File: src/rtl/ddr5_cmd_issuer_pkg.sv
// Shared types and default timing for the DDR5 command issuer.
// Timing values are in DRAM command-clock cycles.
package ddr5_cmd_issuer_pkg;

    typedef enum logic [1:0] {
        OP_READ   = 2'd0,
        OP_WRITE  = 2'd1,
        OP_IFETCH = 2'd2,
        OP_RSVD   = 2'd3
    } op_e;

    typedef enum logic [2:0] {
        CMD_ACT0 = 3'd0,
        CMD_ACT1 = 3'd1,
        CMD_RD0  = 3'd2,
        CMD_RD1  = 3'd3,
        CMD_WR0  = 3'd4,
        CMD_WR1  = 3'd5,
        CMD_PRE  = 3'd6,
        CMD_NOP  = 3'd7
    } cmd_e;

    typedef enum logic [3:0] {
        ST_IDLE     = 4'd0,
        ST_ACT0     = 4'd1,
        ST_ACT1     = 4'd2,
        ST_WAIT_RCD = 4'd3,
        ST_CAS0     = 4'd4,
        ST_CAS1     = 4'd5,
        ST_WAIT_PRE = 4'd6,
        ST_PRE      = 4'd7,
        ST_WAIT_RP  = 4'd8
    } state_e;

    // Field layout matches the address_mapping output.
    typedef struct packed {
        logic [2:0]  bg;
        logic [1:0]  bank;
        logic [15:0] row;
        logic [9:0]  col;
    } map_addr_t;

    localparam int unsigned DEF_T_RCD   = 32'd39;
    localparam int unsigned DEF_T_CL    = 32'd40;
    localparam int unsigned DEF_T_CWL   = 32'd38;
    localparam int unsigned DEF_T_BURST = 32'd8;
    localparam int unsigned DEF_T_WR    = 32'd30;
    localparam int unsigned DEF_T_RAS   = 32'd76;
    localparam int unsigned DEF_T_RP    = 32'd39;

    // Counter preload: a gap minus the cycles already spent in fixed states.
    function automatic logic [7:0] gap_load(input int unsigned cycles, input int unsigned overhead);
        if (cycles <= overhead) begin
            gap_load = 8'd0;
        end else if ((cycles - overhead) > 32'd255) begin
            gap_load = 8'hFF;
        end else begin
            gap_load = 8'(cycles - overhead);
        end
    endfunction

endpackage

File: src/rtl/ddr5_cmd_issuer_if.sv
// Request handshake and command bus between the request queue, the issuer
// and the trace/statistics logic.
interface ddr5_cmd_issuer_if;

    logic        req_valid;
    logic        req_ready;
    logic [1:0]  req_op;
    logic [2:0]  req_bg;
    logic [1:0]  req_bank;
    logic [15:0] req_row;
    logic [9:0]  req_col;

    logic        cmd_valid;
    logic [2:0]  cmd_code;
    logic [2:0]  cmd_bg;
    logic [1:0]  cmd_bank;
    logic [15:0] cmd_row;
    logic [9:0]  cmd_col;
    logic        done_valid;
    logic        busy;

    modport master (
        output req_valid, req_op, req_bg, req_bank, req_row, req_col,
        input  req_ready, cmd_valid, cmd_code, cmd_bg, cmd_bank, cmd_row, cmd_col,
        input  done_valid, busy
    );

    modport slave (
        input  req_valid, req_op, req_bg, req_bank, req_row, req_col,
        output req_ready, cmd_valid, cmd_code, cmd_bg, cmd_bank, cmd_row, cmd_col,
        output done_valid, busy
    );

endinterface

File: src/rtl/ddr5_gap_counter.sv
// Loadable 8-bit down-counter that saturates at zero and flags it.
module ddr5_gap_counter (
    input  logic       i_clock,
    input  logic       i_reset_n,
    input  logic       i_load,
    input  logic [7:0] i_load_val,
    output logic       o_zero
);

    logic [7:0] r_count;

    // Load has priority; otherwise count down and hold at zero.
    always_ff @(posedge i_clock) begin
        if (!i_reset_n) begin
            r_count <= 8'd0;
        end else if (i_load) begin
            r_count <= i_load_val;
        end else if (r_count != 8'd0) begin
            r_count <= r_count - 8'd1;
        end else begin
            r_count <= 8'd0;
        end
    end

    assign o_zero = (r_count == 8'd0);

endmodule

File: src/rtl/ddr5_cmd_issuer.sv
// Closed-page, in-order DDR5 command issuer: one request at a time is turned
// into ACT0/ACT1/CAS0/CAS1/PRE with timing gaps enforced by two counters.
module ddr5_cmd_issuer
    import ddr5_cmd_issuer_pkg::*;
#(
    parameter int unsigned T_RCD   = DEF_T_RCD,
    parameter int unsigned T_CL    = DEF_T_CL,
    parameter int unsigned T_CWL   = DEF_T_CWL,
    parameter int unsigned T_BURST = DEF_T_BURST,
    parameter int unsigned T_WR    = DEF_T_WR,
    parameter int unsigned T_RAS   = DEF_T_RAS,
    parameter int unsigned T_RP    = DEF_T_RP
) (
    input  logic               i_clock,
    input  logic               i_reset_n,
    ddr5_cmd_issuer_if.slave   io_bus
);

    // Preloads subtract the fixed one-cycle states that precede each exit.
    localparam logic [7:0] LD_RCD    = gap_load(T_RCD, 32'd3);
    localparam logic [7:0] LD_PRE_RD = gap_load(T_CL + T_BURST, 32'd3);
    localparam logic [7:0] LD_PRE_WR = gap_load(T_CWL + T_BURST + T_WR, 32'd3);
    localparam logic [7:0] LD_RP     = gap_load(T_RP, 32'd2);
    localparam logic [7:0] LD_RAS    = gap_load(T_RAS, 32'd1);

    state_e    r_state;
    op_e       r_op;
    map_addr_t r_addr;
    logic      r_cmd_valid;
    cmd_e      r_cmd_code;
    logic      r_done_valid;
    logic      r_busy;
    logic      r_req_ready;

    state_e    w_state_next;
    logic      w_xfer;
    logic      w_is_write;
    logic      w_gap_load;
    logic [7:0] w_gap_load_val;
    logic      w_gap_zero;
    logic      w_ras_zero;
    logic      w_cmd_valid;
    cmd_e      w_cmd_code;

    assign w_xfer     = io_bus.req_valid && r_req_ready;
    assign w_is_write = (r_op == OP_WRITE);

    ddr5_gap_counter u_gap_cnt (
        .i_clock    (i_clock),
        .i_reset_n  (i_reset_n),
        .i_load     (w_gap_load),
        .i_load_val (w_gap_load_val),
        .o_zero     (w_gap_zero)
    );

    // Loaded at acceptance so its value counts from the ACT0 cycle.
    ddr5_gap_counter u_ras_cnt (
        .i_clock    (i_clock),
        .i_reset_n  (i_reset_n),
        .i_load     (w_xfer),
        .i_load_val (LD_RAS),
        .o_zero     (w_ras_zero)
    );

    // State register.
    always_ff @(posedge i_clock) begin
        if (!i_reset_n) begin
            r_state <= ST_IDLE;
        end else begin
            r_state <= w_state_next;
        end
    end

    // Next-state logic.
    always_comb begin
        w_state_next = r_state;
        case (r_state)
            ST_IDLE:     w_state_next = w_xfer ? ST_ACT0 : ST_IDLE;
            ST_ACT0:     w_state_next = ST_ACT1;
            ST_ACT1:     w_state_next = ST_WAIT_RCD;
            ST_WAIT_RCD: w_state_next = w_gap_zero ? ST_CAS0 : ST_WAIT_RCD;
            ST_CAS0:     w_state_next = ST_CAS1;
            ST_CAS1:     w_state_next = ST_WAIT_PRE;
            ST_WAIT_PRE: w_state_next = (w_gap_zero && w_ras_zero) ? ST_PRE : ST_WAIT_PRE;
            ST_PRE:      w_state_next = ST_WAIT_RP;
            ST_WAIT_RP:  w_state_next = w_gap_zero ? ST_IDLE : ST_WAIT_RP;
            default:     w_state_next = ST_IDLE;
        endcase
    end

    // Gap counter preload on the cycle before each wait state.
    always_comb begin
        w_gap_load     = 1'b0;
        w_gap_load_val = 8'd0;
        case (r_state)
            ST_ACT1: begin
                w_gap_load     = 1'b1;
                w_gap_load_val = LD_RCD;
            end
            ST_CAS1: begin
                w_gap_load     = 1'b1;
                w_gap_load_val = w_is_write ? LD_PRE_WR : LD_PRE_RD;
            end
            ST_PRE: begin
                w_gap_load     = 1'b1;
                w_gap_load_val = LD_RP;
            end
            default: begin
                w_gap_load     = 1'b0;
                w_gap_load_val = 8'd0;
            end
        endcase
    end

    // Command decode of the upcoming state, registered below.
    always_comb begin
        w_cmd_valid = 1'b0;
        w_cmd_code  = CMD_NOP;
        case (w_state_next)
            ST_ACT0: begin
                w_cmd_valid = 1'b1;
                w_cmd_code  = CMD_ACT0;
            end
            ST_ACT1: begin
                w_cmd_valid = 1'b1;
                w_cmd_code  = CMD_ACT1;
            end
            ST_CAS0: begin
                w_cmd_valid = 1'b1;
                w_cmd_code  = w_is_write ? CMD_WR0 : CMD_RD0;
            end
            ST_CAS1: begin
                w_cmd_valid = 1'b1;
                w_cmd_code  = w_is_write ? CMD_WR1 : CMD_RD1;
            end
            ST_PRE: begin
                w_cmd_valid = 1'b1;
                w_cmd_code  = CMD_PRE;
            end
            default: begin
                w_cmd_valid = 1'b0;
                w_cmd_code  = CMD_NOP;
            end
        endcase
    end

    // Registered outputs.
    always_ff @(posedge i_clock) begin
        if (!i_reset_n) begin
            r_cmd_valid  <= 1'b0;
            r_cmd_code   <= CMD_NOP;
            r_done_valid <= 1'b0;
            r_busy       <= 1'b0;
            r_req_ready  <= 1'b0;
        end else begin
            r_cmd_valid  <= w_cmd_valid;
            r_cmd_code   <= w_cmd_code;
            r_done_valid <= (r_state == ST_WAIT_RP) && (w_state_next == ST_IDLE);
            r_busy       <= (w_state_next != ST_IDLE);
            r_req_ready  <= (w_state_next == ST_IDLE);
        end
    end

    // Holding registers, captured only on a transfer.
    always_ff @(posedge i_clock) begin
        if (!i_reset_n) begin
            r_op   <= OP_READ;
            r_addr <= '{bg: 3'd0, bank: 2'd0, row: 16'd0, col: 10'd0};
        end else if (w_xfer) begin
            r_op   <= op_e'(io_bus.req_op);
            r_addr <= '{bg: io_bus.req_bg, bank: io_bus.req_bank,
                        row: io_bus.req_row, col: io_bus.req_col};
        end else begin
            r_op   <= r_op;
            r_addr <= r_addr;
        end
    end

    assign io_bus.req_ready  = r_req_ready;
    assign io_bus.cmd_valid  = r_cmd_valid;
    assign io_bus.cmd_code   = r_cmd_code;
    assign io_bus.cmd_bg     = r_addr.bg;
    assign io_bus.cmd_bank   = r_addr.bank;
    assign io_bus.cmd_row    = r_addr.row;
    assign io_bus.cmd_col    = r_addr.col;
    assign io_bus.done_valid = r_done_valid;
    assign io_bus.busy       = r_busy;

endmodule

File: src/flat_wrapper.sv
// flat-port wrapper written by rule: the top's interface ports become plain ports
module ddr5_cmd_issuer_flat import ddr5_cmd_issuer_pkg::*;
#(
    parameter int unsigned T_RCD   = DEF_T_RCD,
    parameter int unsigned T_CL    = DEF_T_CL,
    parameter int unsigned T_CWL   = DEF_T_CWL,
    parameter int unsigned T_BURST = DEF_T_BURST,
    parameter int unsigned T_WR    = DEF_T_WR,
    parameter int unsigned T_RAS   = DEF_T_RAS,
    parameter int unsigned T_RP    = DEF_T_RP
)
  (i_clock, i_reset_n, io_bus_req_valid, io_bus_req_op, io_bus_req_bg, io_bus_req_bank, io_bus_req_row, io_bus_req_col, io_bus_req_ready, io_bus_cmd_valid, io_bus_cmd_code, io_bus_cmd_bg, io_bus_cmd_bank, io_bus_cmd_row, io_bus_cmd_col, io_bus_done_valid, io_bus_busy);
  ddr5_cmd_issuer_if io_bus_i ();
  input  logic i_clock;
  input  logic i_reset_n;
  input wire logic [$bits(io_bus_i.req_valid)-1:0] io_bus_req_valid;
  input wire logic [$bits(io_bus_i.req_op)-1:0] io_bus_req_op;
  input wire logic [$bits(io_bus_i.req_bg)-1:0] io_bus_req_bg;
  input wire logic [$bits(io_bus_i.req_bank)-1:0] io_bus_req_bank;
  input wire logic [$bits(io_bus_i.req_row)-1:0] io_bus_req_row;
  input wire logic [$bits(io_bus_i.req_col)-1:0] io_bus_req_col;
  output wire logic [$bits(io_bus_i.req_ready)-1:0] io_bus_req_ready;
  output wire logic [$bits(io_bus_i.cmd_valid)-1:0] io_bus_cmd_valid;
  output wire logic [$bits(io_bus_i.cmd_code)-1:0] io_bus_cmd_code;
  output wire logic [$bits(io_bus_i.cmd_bg)-1:0] io_bus_cmd_bg;
  output wire logic [$bits(io_bus_i.cmd_bank)-1:0] io_bus_cmd_bank;
  output wire logic [$bits(io_bus_i.cmd_row)-1:0] io_bus_cmd_row;
  output wire logic [$bits(io_bus_i.cmd_col)-1:0] io_bus_cmd_col;
  output wire logic [$bits(io_bus_i.done_valid)-1:0] io_bus_done_valid;
  output wire logic [$bits(io_bus_i.busy)-1:0] io_bus_busy;
  assign io_bus_i.req_valid = io_bus_req_valid;
  assign io_bus_i.req_op = io_bus_req_op;
  assign io_bus_i.req_bg = io_bus_req_bg;
  assign io_bus_i.req_bank = io_bus_req_bank;
  assign io_bus_i.req_row = io_bus_req_row;
  assign io_bus_i.req_col = io_bus_req_col;
  assign io_bus_req_ready = io_bus_i.req_ready;
  assign io_bus_cmd_valid = io_bus_i.cmd_valid;
  assign io_bus_cmd_code = io_bus_i.cmd_code;
  assign io_bus_cmd_bg = io_bus_i.cmd_bg;
  assign io_bus_cmd_bank = io_bus_i.cmd_bank;
  assign io_bus_cmd_row = io_bus_i.cmd_row;
  assign io_bus_cmd_col = io_bus_i.cmd_col;
  assign io_bus_done_valid = io_bus_i.done_valid;
  assign io_bus_busy = io_bus_i.busy;
  ddr5_cmd_issuer #(.T_RCD(T_RCD), .T_CL(T_CL), .T_CWL(T_CWL), .T_BURST(T_BURST), .T_WR(T_WR), .T_RAS(T_RAS), .T_RP(T_RP)) u_core (.i_clock(i_clock), .i_reset_n(i_reset_n), .io_bus(io_bus_i));
endmodule
File: config.mk
export PLATFORM = asap7
export DESIGN_NAME = ddr5_cmd_issuer_flat
export DESIGN_NICKNAME = d
export VERILOG_FILES = /design/src/rtl/ddr5_cmd_issuer_pkg.sv /design/src/rtl/ddr5_cmd_issuer_if.sv /design/src/rtl/ddr5_gap_counter.sv /design/src/rtl/ddr5_cmd_issuer.sv /design/src/flat_wrapper.sv
export SDC_FILE = /design/constraint.sdc
export NUM_CORES = 1
export LEC_CHECK = 0
export ABC_AREA = 1
export BUFFER_PORTS_ARGS = -buffer_cell BUFx2_ASAP7_75t_R
export CORE_MARGIN = 1.5
export CORE_UTILIZATION = 58
export CORNER = TC
export CTS_CLUSTER_SIZE = 14
export DETAILED_ROUTE_END_ITERATION = 12
export PLACE_DENSITY = 0.86
export SYNTH_ARGS = -nofsm -noshare
export SYNTH_HDL_FRONTEND = slang
export SYNTH_SLANG_ARGS = --single-unit
File: constraint.sdc
# times in ps, capacitances in fF
create_clock -name i_clock -period 470 [get_ports i_clock]
set_input_delay 94 -clock i_clock [delete_from_list [all_inputs] [get_ports i_clock]]
set_output_delay 94 -clock i_clock [all_outputs]
set_load 1 [all_outputs]
Word-level counts from Yosys, hierarchy flattened --
Cells that the tools add are included. Widths: inputs -> output; s select.
Word-level totals: bits in registers 60, input port bits 36, output and inout port bits 38, logic and storage cells 61
Operators by class: add/subtract/negate cells 2, equality and inequality tests 14, multiplexer cells 16, bitwise gates (word level) 2, reduce and logical (&&, ||, !) cells 13
Operators by type and width (number):
- $pmux 4 s9 | 1
- $eq 4x3->1 const B | 7
- $pmux 8 s3 | 1
- $mux 7 | 3
- $logic_not 8->1 | 2
- $mux 8 | 2
- $reduce_bool 8->1 | 2
- $sub 8x1->8 const B | 2
- $pmux 3 s5 | 1
- $eq 4x2->1 const B | 3
- $mux 3 | 3
- $eq 4x1->1 const B | 2
- $logic_not 4->1 | 2
- $reduce_or 3->1 | 2
- $reduce_or 5->1 | 1
- $eq 4x4->1 const B | 1
- $mux 1 | 4
- $mux 4 | 1
- $reduce_bool 4->1 | 1
- $logic_and 1x1->1 | 3
- $eq 2x1->1 const B | 1
- $not 1->1 | 2

Longest topological paths before layout --
Gate-level depths: netlist of run 1.
word-level depth 7, depth in mapped cells 9, depth with buffers taken out 9

By module --
Synthesis of run 1 repeated with hierarchy kept, for this count alone.
Second synthesis, totals: cell total of the unflattened synthesis 347, area, all modules 43.696 um2
Modules (own cells, without submodules):
- ddr5_cmd_issuer | times used 1, cells each 237, area an instance 29.437 um2, sequential area each 12.830 um2
- ddr5_gap_counter | times used 2, cells each 55, area an instance 7.130 um2, sequential area each 2.333 um2

Worst setup path before layout of run 1 --
Ideal clock, no wire load.
kind reg2reg, from register u_core.r_state[0], to register u_core.r_done_valid (netlist: u_core.io_bus.done_valid), setup time 20.5 ps, data arrival time 233.9 ps, required time 449.5 ps, path slack 215.6 ps, cell stages (with the launch flop) 9, path buffers 0, period minus slack after synthesis 254.4 ps, cell sequence DFFHQNx1 NOR2x1 NAND2x1 AOI21x1 INVx1 NAND2x1 NOR2x1 NAND3x1 NOR2x1
Between the ends: longest elaborated chain between the ends 4, elaborated cells on any way between the ends 12, those cells by class eq/ne: 8; mux: 1; reduce/logical: 3
RTL lines:
- start: declaration | line ddr5_cmd_issuer.sv:26 | state_e r_state;
- start signal: assignment | line ddr5_cmd_issuer.sv:70 | r_state <= w_state_next;
- $eq 4x4->1, or another cell as far along | line ddr5_cmd_issuer.sv:77, ddr5_cmd_issuer.sv:158
- $pmux 4 s9 | line ddr5_cmd_issuer.sv:77 | case (r_state)
- $logic_not 4->1 | line ddr5_cmd_issuer.sv:158 | r_done_valid <= (r_state == ST_WAIT_RP) && (w_state_next == ST_IDLE);
- $logic_and 1x1->1 (*) | line ddr5_cmd_issuer.sv:158
- end signal: assignment | line ddr5_cmd_issuer.sv:158
- end: declaration | line ddr5_cmd_issuer.sv:31 | logic r_done_valid;
Mark *: on every way between the ends. The rest lies on a longest branch, timed or not. A chain may end at the register's enable or synchronous reset.

Final worst setup path of run 1 --
from register u_core.r_req_ready (netlist: u_core.io_bus.req_ready), to register u_core.u_ras_cnt.r_count[7]
Between the ends: longest elaborated chain between the ends 2
RTL lines:
- start: declaration | line ddr5_cmd_issuer.sv:33 | logic r_req_ready;
- start signal: assignment | line ddr5_cmd_issuer.sv:160 | r_req_ready <= (w_state_next == ST_IDLE);
- $logic_and 1x1->1 | line ddr5_cmd_issuer.sv:45 | assign w_xfer = io_bus.req_valid && r_req_ready;
- $reduce_or 3->1 (no line)
- end signal: assignment | line ddr5_gap_counter.sv:17 | r_count <= i_load_val;
- end signal: assignment | line ddr5_gap_counter.sv:19 | r_count <= r_count - 8'd1;
- end: declaration | line ddr5_gap_counter.sv:10 | logic [7:0] r_count;
No other way between the ends.

==> results of run 1 <==
[critical path, delay by kind of cell (launching register included)]
kind | cells | cell delay (ps)
flip-flops | 1 | 63
AND/OR/NAND/NOR | 2 | 95
buffers and inverters | 2 | 72
AO/OA/AOI/OAI | 1 | 30
[logic make-up after synthesis]
family	count (synthesis)	synth area share
XOR/XNOR	4	0.0163
AO/OA/AOI/OAI	98	0.259
AND/OR/NAND/NOR	80	0.195
buffers and inverters	70	0.0864
flip-flops	60	0.443
[flip-flops by register name (all words and copies together), names as in the netlist]
register / flops
u_core.io_bus.cmd_row: 16
u_core.io_bus.cmd_col: 10
u_core.u_gap_cnt.r_count: 8
u_core.u_ras_cnt.r_count: 8
u_core.r_state: 4
u_core.io_bus.cmd_bg: 3
u_core.io_bus.cmd_code: 3
u_core.io_bus.cmd_bank: 2
u_core.r_op: 2
u_core.io_bus.busy: 1
u_core.io_bus.cmd_valid: 1
u_core.io_bus.done_valid: 1
u_core.io_bus.req_ready: 1
[cell usage after synthesis]
cell	number
OA21x2	70
DFFHQNx1	60
INVx1	57
NOR2x1	33
NAND2x1	21
BUFx2	11
AO21x1	10
AND2x2	7
AOI21x1	7
NAND2x2	6
AND3x1	5
OAI21x1	4
NOR3x1	3
OA211x2	3
XOR2x2	3
AO22x1	2
INVx2	2
NAND3x1	2
OAI22x1	2
OR3x1	2
OR2x2	1
XNOR2x2	1
[final timing paths]
check / from / endpoint / slack (ps) / cells after the start
worst max-delay path: u_core.io_bus.req_ready / u_core.u_ras_cnt.r_count[7] / 191 / 5
worst min-delay path: io_bus_req_op[0] / u_core.r_op[0] / 59 / 2
worst max register to register: u_core.io_bus.req_ready / u_core.u_ras_cnt.r_count[7] / 191 / 5
worst min register to register: u_core.io_bus.cmd_row[6] / u_core.io_bus.cmd_row[6] / 66 / 2
[placed cells by master (no fill, tap or decap)]
cell type,n
XNOR2x2,1
INVx5,1
OA21x2,70
OR2x2,1
XOR2x2,3
BUFx4f,1
NAND3x1,2
NOR2x1,33
BUFx24,1
NOR3x1,3
AOI21x1,7
BUFx10,1
AND3x1,5
AND2x2,7
AO22x1,2
DFFHQNx1,60
NAND2x1,21
OAI22x1,2
BUFx2,82
INVx1,57
NAND2x2,6
OA211x2,3
BUFx3,3
INVx3,3
OR3x1,2
INVx2,2
AO21x1,10
OAI21x1,4
[per-layer routing]
metal | GRT usage | vias to the layer above | part of all wire
M4 | 0.0385 | 57 | 0.096
M6 | 0 | 0 | 0
M2 | 0.150 | 1401 | 0.39
M7 | 0 | - | 0
M1 | - | 1138 | -
M5 | 0.0422 | 0 | 0.072
M3 | 0.133 | 156 | 0.44
[power by group]
group	leakage (nW)	internal (mW)	switching, mW
Clock	2.13	0.0567	0.0582
Combinational	26.5	0.116	0.131
Sequential	13.4	0.220	0.0246
[through the flow]
step,util,hold slack [ps],setup slack [ps],area (um^2),std cells
floorplan,-,67.7,216,39.5,312
global placement,0.692,67.2,156,46.0,437
detailed placement,0.692,67.2,155,46.0,437
CTS,0.718,57.2,192,47.7,453
global route,0.718,53.6,180,47.7,453
finish,0.718,59.4,191,47.7,453
[area by class of cell]
cell class                 instances  share of cell area
clock buffer                      12              0.0296
inverter                          59              0.0547
multi-input combinational        182               0.389
tap                               60              0.0367
sequential                        60               0.367
clock inverter                     4             0.00672
timing repair buffer              76               0.117
==> reports/qor.yml, run 1 <==
status: "complete, no violations"
multi_input_area_um2: 18.6
grt_pass1_vias: 2628
power.total_mw: 0.607
yosys_warnings: 1
ys_ff_latch: 60
required_ps: 520
syn_inst: 312
io_buffers: 73
path_clk_slew_ps: 33
slowest_stage: "DFFHQNx1"
die_x_um: 11.2
synth.largest_area_cell: "DFFHQNx1"
hpwlAfterDp_um: 561
post-route-drc-count: 0
drv_cap: 0
period_share: 0.593
yosysSeqAreaShare: 0.443
syn-num-nets: 348
fin_nets: 424
p_per_area_nw_per_um2: 12700
start_util: 0.594
num_antenna_cells: 0
synthTopCellsByArea: "DFFHQNx1 (44%), OA21x2 (18%), NOR2x1 (7.3%), INVx1 (6.3%), NAND2x1 (4.7%)"
grt_max_degree: 41
grt_use_total: 0.0734
drt-pass1-iter-count: 2
cts_resized: 0
clock-sinks: 60
startpoint_type: "flop"
setup_tns_ps: 0
worst_ir_drop_vdd_v: 0.00324
cts_buffers: 9
fmax_mhz: 3590
cts_tree: "done"
cts-root-buf: "BUFx2"
hold_viol: 0
seq_area_um2: 17.5
yosysTopAreaCellShare: 0.443
antenna_left: 0
slew_headroom: 0.637
path_cells: "INVx1 -> NAND2x1 -> BUFx3 -> AND3x1 -> OA211x2"
route.detailed.wl_per_inst_um: 1.59
place.gp.congestion: 0.542
core_area_um2: 66.5
path_max_fanout: 23
worst_slew_pin_slew_ps: 116
drt-total-wl_um: 722
finClkSkew_ps: 5.33
crit_type: "reg2reg"
hp-class: "in2reg"
period_needed_ps: 279
drive_gt1_frac: 0.471
die_h_um: 11.2
setup_viol: 0
area_growth_pct: 20.9
vias: 2752
grt_overflow_total: 0
finalMaxSlewViolations: 0
wl_m2_um: 279
synth.distinct_cells: 22
synth_area_um2: 39.5
grt_pass1_wl_mm: 1.17
rows: 30
routed-wl-m3_um: 320
fillers: 356
avgSynthCellArea_um2: 0.127
max_stage_delay_ps: 63
rsz0062_at_grt: "no"
htree_levels: 3
leakagePower_nw: 42.1
crit_arrival_ps: 328
clkLatencyLatePin_ps: 62
drtIter0Drc: 60
post_cts.repair.setup_buffers: 0
m4_length_um: 69
clock_path_buffers: 2
ioPinCount: 74
vias_per_cell: 6.08
end_kind: "flop"
ctsHoldBuffers: 0
die_area_um2: 127
No activity file was read; power rests on OpenSTA's default activity.
==> run 2: changes to the inputs <==
Settings changed: CORE_UTILIZATION 58 to 54, PLACE_DENSITY 0.86 to 0.81.
Clock period 470 ps to 260 ps, I/O delays scaled along.
==> run 2 against run 1 <==
Largest power group unchanged. First-iteration DRC count shrank 20%. Clock power increased by 77%. Critical path depth rose by 2. Sequential share of layout area down 0.66 points. Final cell count rose by 2.4%.
==> reports/qor.yml, run 2 (same netlist as run 1, synthesis figures left out) <==
hold_viol: 0
vias: 2805
die_h_um: 11.5
routed-wl-m3_um: 342
drv_cap: 0
hpwlAfterDp_um: 578
finClkSkew_ps: 5.99
layout_common_cells: "BUFx2 (84), OA21x2 (70), DFFHQNx1 (58), INVx1 (57), NOR2x1 (33)"
fin_nets: 433
vias_per_cell: 6.05
worstReg2RegEnd: "u_core.u_gap_cnt.r_count[7]"
path_cells: "INVx2 -> NAND2x1 -> NOR2x1 -> NOR2x1 -> NAND2x1 -> NOR2x1 -> OA211x2"
critical_path.top_delay_family: "simple AND/OR/NAND/NOR gates"
grt_pass1_vias: 2663
worst_slew_pin_slew_ps: 85.1
holdPathEnd: "u_core.r_op[0]"
grt_overflow_total: 0
core_area_um2: 71.4
m4_length_um: 102
ioPinCount: 74
fmax_mhz: 3880
cts-root-buf: "BUFx2"
path_depth: 7
finalMaxSlewViolations: 0
path_clk_slew_ps: 31
crit_type: "reg2reg"
crit_top_cell: "NOR2x1"
clock_path_buffers: 2
antenna_left: 0
required_ps: 317
cts_tree: "done"
post-route-util: 0.682
layout_commonest_cell: "BUFx2"
holdPathStages: 2
worstRegToRegCells: 7
min_from: "io_bus_req_op[0]"
io_buffers: 73
largest_reg_flops: 16
drt-total-wl_um: 743
rows: 31
clock-sinks: 60
setup_viol: 0
top_layer_used: "M5"
period_share: 0.991
route.detailed.wl_per_inst_um: 1.60
path_max_fanout: 7
wl_m2_um: 258
slowest_stage: "DFFHQNx1"
drt-pass1-iter-count: 3
grt_max_degree: 36
slew_headroom: 0.734
post-route-drc-count: 0
drive_gt1_frac: 0.488
hp-class: "in2reg"
grt_pass1_wl_mm: 1.20
area_growth_pct: 23.4
drtIter0Drc: 48
num_antenna_cells: 0
start_util: 0.553
r2r_setup_slack_ps: 2
place.gp.congestion: 0.582
ctsHoldBuffers: 0
regToRegStartpoint: "u_core.r_state[2]"
clkLatencyLatePin_ps: 62
worst_ir_drop_vdd_v: 0.00486
die_area_um2: 133
period_needed_ps: 258
max_stage_delay_ps: 72
power.total_mw: 1.11
leakagePower_nw: 43.8
grt_use_total: 0.0694
die_x_um: 11.5
end_kind: "flop"
status: "complete, no violations"
cts_buffers: 9
p_per_area_nw_per_um2: 22800
crit_arrival_ps: 314
cp_num_buf_inv: 1
startpoint_type: "flop"
htree_levels: 3
-- run 2: cell types whose count changed in the layout (fill, tap and decap cells not counted), moves of 2 or more --
cell | previous run | this run
DFFHQNx2 | 0 | 2
DFFHQNx1 | 60 | 58
BUFx3 | 3 | 10
BUFx6f | 0 | 2
BUFx2 | 82 | 84
-- run 2: worst reg2reg max path, stage delays in order, from the launching register on --
cell      delay, ps
DFFHQNx1         72
INVx2            20
NAND2x1          25
NOR2x1           22
NOR2x1           17
NAND2x1          20
NOR2x1           27
OA211x2          49
-- run 2: cell type report --
cell class                      count  area, um^2
Fill cell                         382        22.7
Multi-Input combinational cell    182        18.6
Sequential cell                    60        17.5
Timing Repair Buffer               85        6.49
Inverter                           59        2.61
Tap cell                           62        1.81
Clock buffer                       14        1.56
Clock inverter                      2       0.146
-- run 2: worst max-delay path by stage --
stage	startpoint	endpoint	slack (ps)
floorplan	u_core.r_state[0]	u_core.io_bus.done_valid	6
global placement	u_core.u_gap_cnt.r_count[2]	u_core.io_bus.cmd_code[0]	10
detailed placement	u_core.u_gap_cnt.r_count[2]	u_core.io_bus.cmd_code[0]	8
CTS	u_core.r_state[1]	u_core.u_gap_cnt.r_count[7]	4
global route	u_core.r_state[2]	u_core.u_gap_cnt.r_count[7]	-2
finish	u_core.r_state[2]	u_core.u_gap_cnt.r_count[7]	2
-- run 2: timing repair --
item	CTS	global route
endpoints found under the hold margin	0	0
setup endpoints to repair	0	5
setup buffers	0	3
resized for setup	0	2
-- run 2: report_power, final --
group          leakage, nW  switching (mW)  internal (mW)
logic                 28.2           0.243          0.221
clock network         2.06          0.0985          0.106
registers             13.5          0.0430          0.399
-- run 2: through the flow --
stage	hold WS, ps	setup WS, ps	cell area (um^2)	TNS, ps	cells
floorplan	67.7	5.55	39.5	0	312
global placement	67.0	10.2	46.7	0	445
detailed placement	67.0	7.90	46.7	0	445
CTS	15.5	4.43	48.4	0	461
global route	11.1	-1.86	48.7	-3.54	464
finish	17.2	2.45	48.7	0	464
-- run 2: layer usage --
layer / vias to the layer above / track usage
M7: - / 0
M6: 0 / 0
M5: 0 / 0.0293
M4: 52 / 0.0496
M3: 170 / 0.129
M2: 1427 / 0.135
M1: 1156 / -
==> run 3: changes to the inputs <==
Settings changed: ABC_AREA 1 to default.
==> run 3 against run 2 <==
Largest cell class is now registers. Sequential share of layout area rose by 1.6 points. Sequential cell count stayed put. Hold slack improved by 0.60 ps. Combinational power is 1% higher. Sequential power is 3% lower.
==> reports/qor.yml, run 3 <==
max_stage_delay_ps: 58
ys_ff_latch: 60
crit_type: "reg2out"
clkLatencyLatePin_ps: 61
post-route-util: 0.691
avgSynthCellArea_um2: 0.134
core_area_um2: 67.4
worst_slack_ps: 0.646
setup_tns_ps: 0
layout_common_cells: "BUFx2 (84), DFFHQNx1 (60), INVx1 (46), AO21x1 (37), OA211x2 (36)"
end_kind: "output pin"
ioPinCount: 74
syn-num-nets: 319
synthTopCellsByArea: "DFFHQNx1 (46%), OA211x2 (11%), AO21x1 (8.5%), INVx1 (5.4%), BUFx2 (3.1%)"
yosysSeqAreaShare: 0.461
ctsHoldBuffers: 0
r2r_setup_slack_ps: 18
startpoint_type: "flop"
pre_cts_ws_ps: 22.7
switchingPower_mw: 0.339
place.gp.congestion: 0.555
setup_viol: 0
placed_cell_area_um2: 44.6
cts_tree: "done"
drive_gt1_frac: 0.486
die_area_um2: 130
path_cells: "INVx2 -> BUFx12f -> BUFx6f"
period_share: 0.998
grt_overflow_total: 0
path_clk_slew_ps: 31
yosys-top-cells-count: "DFFHQNx1 (60), INVx1 (47), AO21x1 (37), OA211x2 (36), BUFx2 (16)"
die_h_um: 11.4
status: "complete, no violations"
synth_area_um2: 37.9
power.share.sequential: 0.394
area_growth_pct: 22.7
die_x_um: 11.4
seq_area_um2: 17.5
slew_headroom: 0.759
p_per_area_nw_per_um2: 23300
clock-sinks: 60
route.detailed.wl_per_inst_um: 1.82
drt-pass1-iter-count: 3
rsz0062_at_grt: "no"
grt_max_degree: 37
p_sw_frac: 0.312
finClkSkew_ps: 5.72
hpwlAfterDp_um: 580
synth.largest_area_cell: "DFFHQNx1"
vias_per_cell: 6.63
period_needed_ps: 259
whs_ps: 17.8
start_util: 0.563
htree_levels: 3
layout_commonest_cell: "BUFx2"
drt-total-wl_um: 781
fmax_mhz: 3860
slowest_stage: "DFFHQNx1"
clock_path_buffers: 2
multi_input_area_um2: 16.7
path_max_fanout: 36
cts_buffers: 9
grt_pass1_vias: 2667
worst_ir_drop_vdd_v: 0.00602
cts-root-buf: "BUFx2"
leakagePower_nw: 42.0
yosysMostFrequentCell: "DFFHQNx1"
finalMaxSlewViolations: 0
drtIter0Drc: 73
syn_inst: 283
vias: 2836
fillers: 352
ys_async_sr_fraction: 0
antenna_left: 0
io_buffers: 73
post-route-drc-count: 0
largest_reg_flops: 16
fin_area_um2: 46.6
required_ps: 208
num_antenna_cells: 0
yosysTopAreaCellShare: 0.461
comb_power_share: 0.434
yosys_warnings: 1
fin_nets: 400
synth_flop_cell: "DFFHQNx1"
worst_slew_pin_slew_ps: 77.0
hold_viol: 0
p_int_mw: 0.746
drv_cap: 0
hp-class: "in2reg"
grt_pass1_wl_mm: 1.22
synth.distinct_cells: 29
rows: 30
crit_arrival_ps: 207
grt_use_total: 0.0753
clkPwrFrac: 0.172
## run 3: path summary, 6_finish.rpt
kind	start	end	cells past startpoint
setup reg to reg	u_core.u_gap_cnt.r_count[3]	u_core.io_bus.done_valid	5
hold reg to reg	u_core.u_ras_cnt.r_count[7]	u_core.u_ras_cnt.r_count[7]	2
setup / recovery	u_core.io_bus.req_ready	io_bus_req_ready	3
hold / removal	io_bus_req_row[0]	u_core.io_bus.cmd_row[0]	2
## run 3: cell type report
type | instances | area share
Sequential cell | 60 | 0.376
Multi-Input combinational cell | 156 | 0.359
Timing Repair Buffer | 90 | 0.152
Inverter | 47 | 0.0445
Tap cell | 60 | 0.0376
Clock buffer | 15 | 0.0319
## run 3: kinds of logic after synthesis
kind of cell / Yosys count / synth area share
AO/OA/AOI/OAI: 100 / 0.282
AND/OR/NAND/NOR: 47 / 0.120
flip-flops: 60 / 0.461
XOR/XNOR: 9 / 0.0380
buffers and inverters: 67 / 0.0988
## run 3: layer usage
layer	GRT usage	vias up	wire length, um
M7	0	-	0
M5	0.0476	0	67
M1	-	1130	-
M6	0	0	0
M4	0.0387	61	83
M2	0.152	1460	281
M3	0.135	185	349
## run 3: critical path: cells and delay by family, from the launching register on
family	cells	cell delay [ps]
buf+inv	3	69
flops	1	58
## run 3: power by group through the flow
stage | clock [mW] | combinational [mW] | sequential [mW]
floorplan | 0 | 0.372 | 0.440
global placement | 0 | 0.452 | 0.440
detailed placement | 0 | 0.456 | 0.440
CTS | 0.189 | 0.462 | 0.427
global route | 0.198 | 0.492 | 0.431
finish | 0.187 | 0.470 | 0.427
## run 3: stage by stage
stage               power, mW  std cells
global placement        0.891        411
CTS                      1.08        426
floorplan               0.811        283
global route             1.12        428
finish                   1.08        428
detailed placement      0.895        411
## run 3: repair_timing
action                     CTS  global route
setup buffers                0             2
resized for setup            5             5
pin swaps                    0             0
setup endpoints to repair    1             1
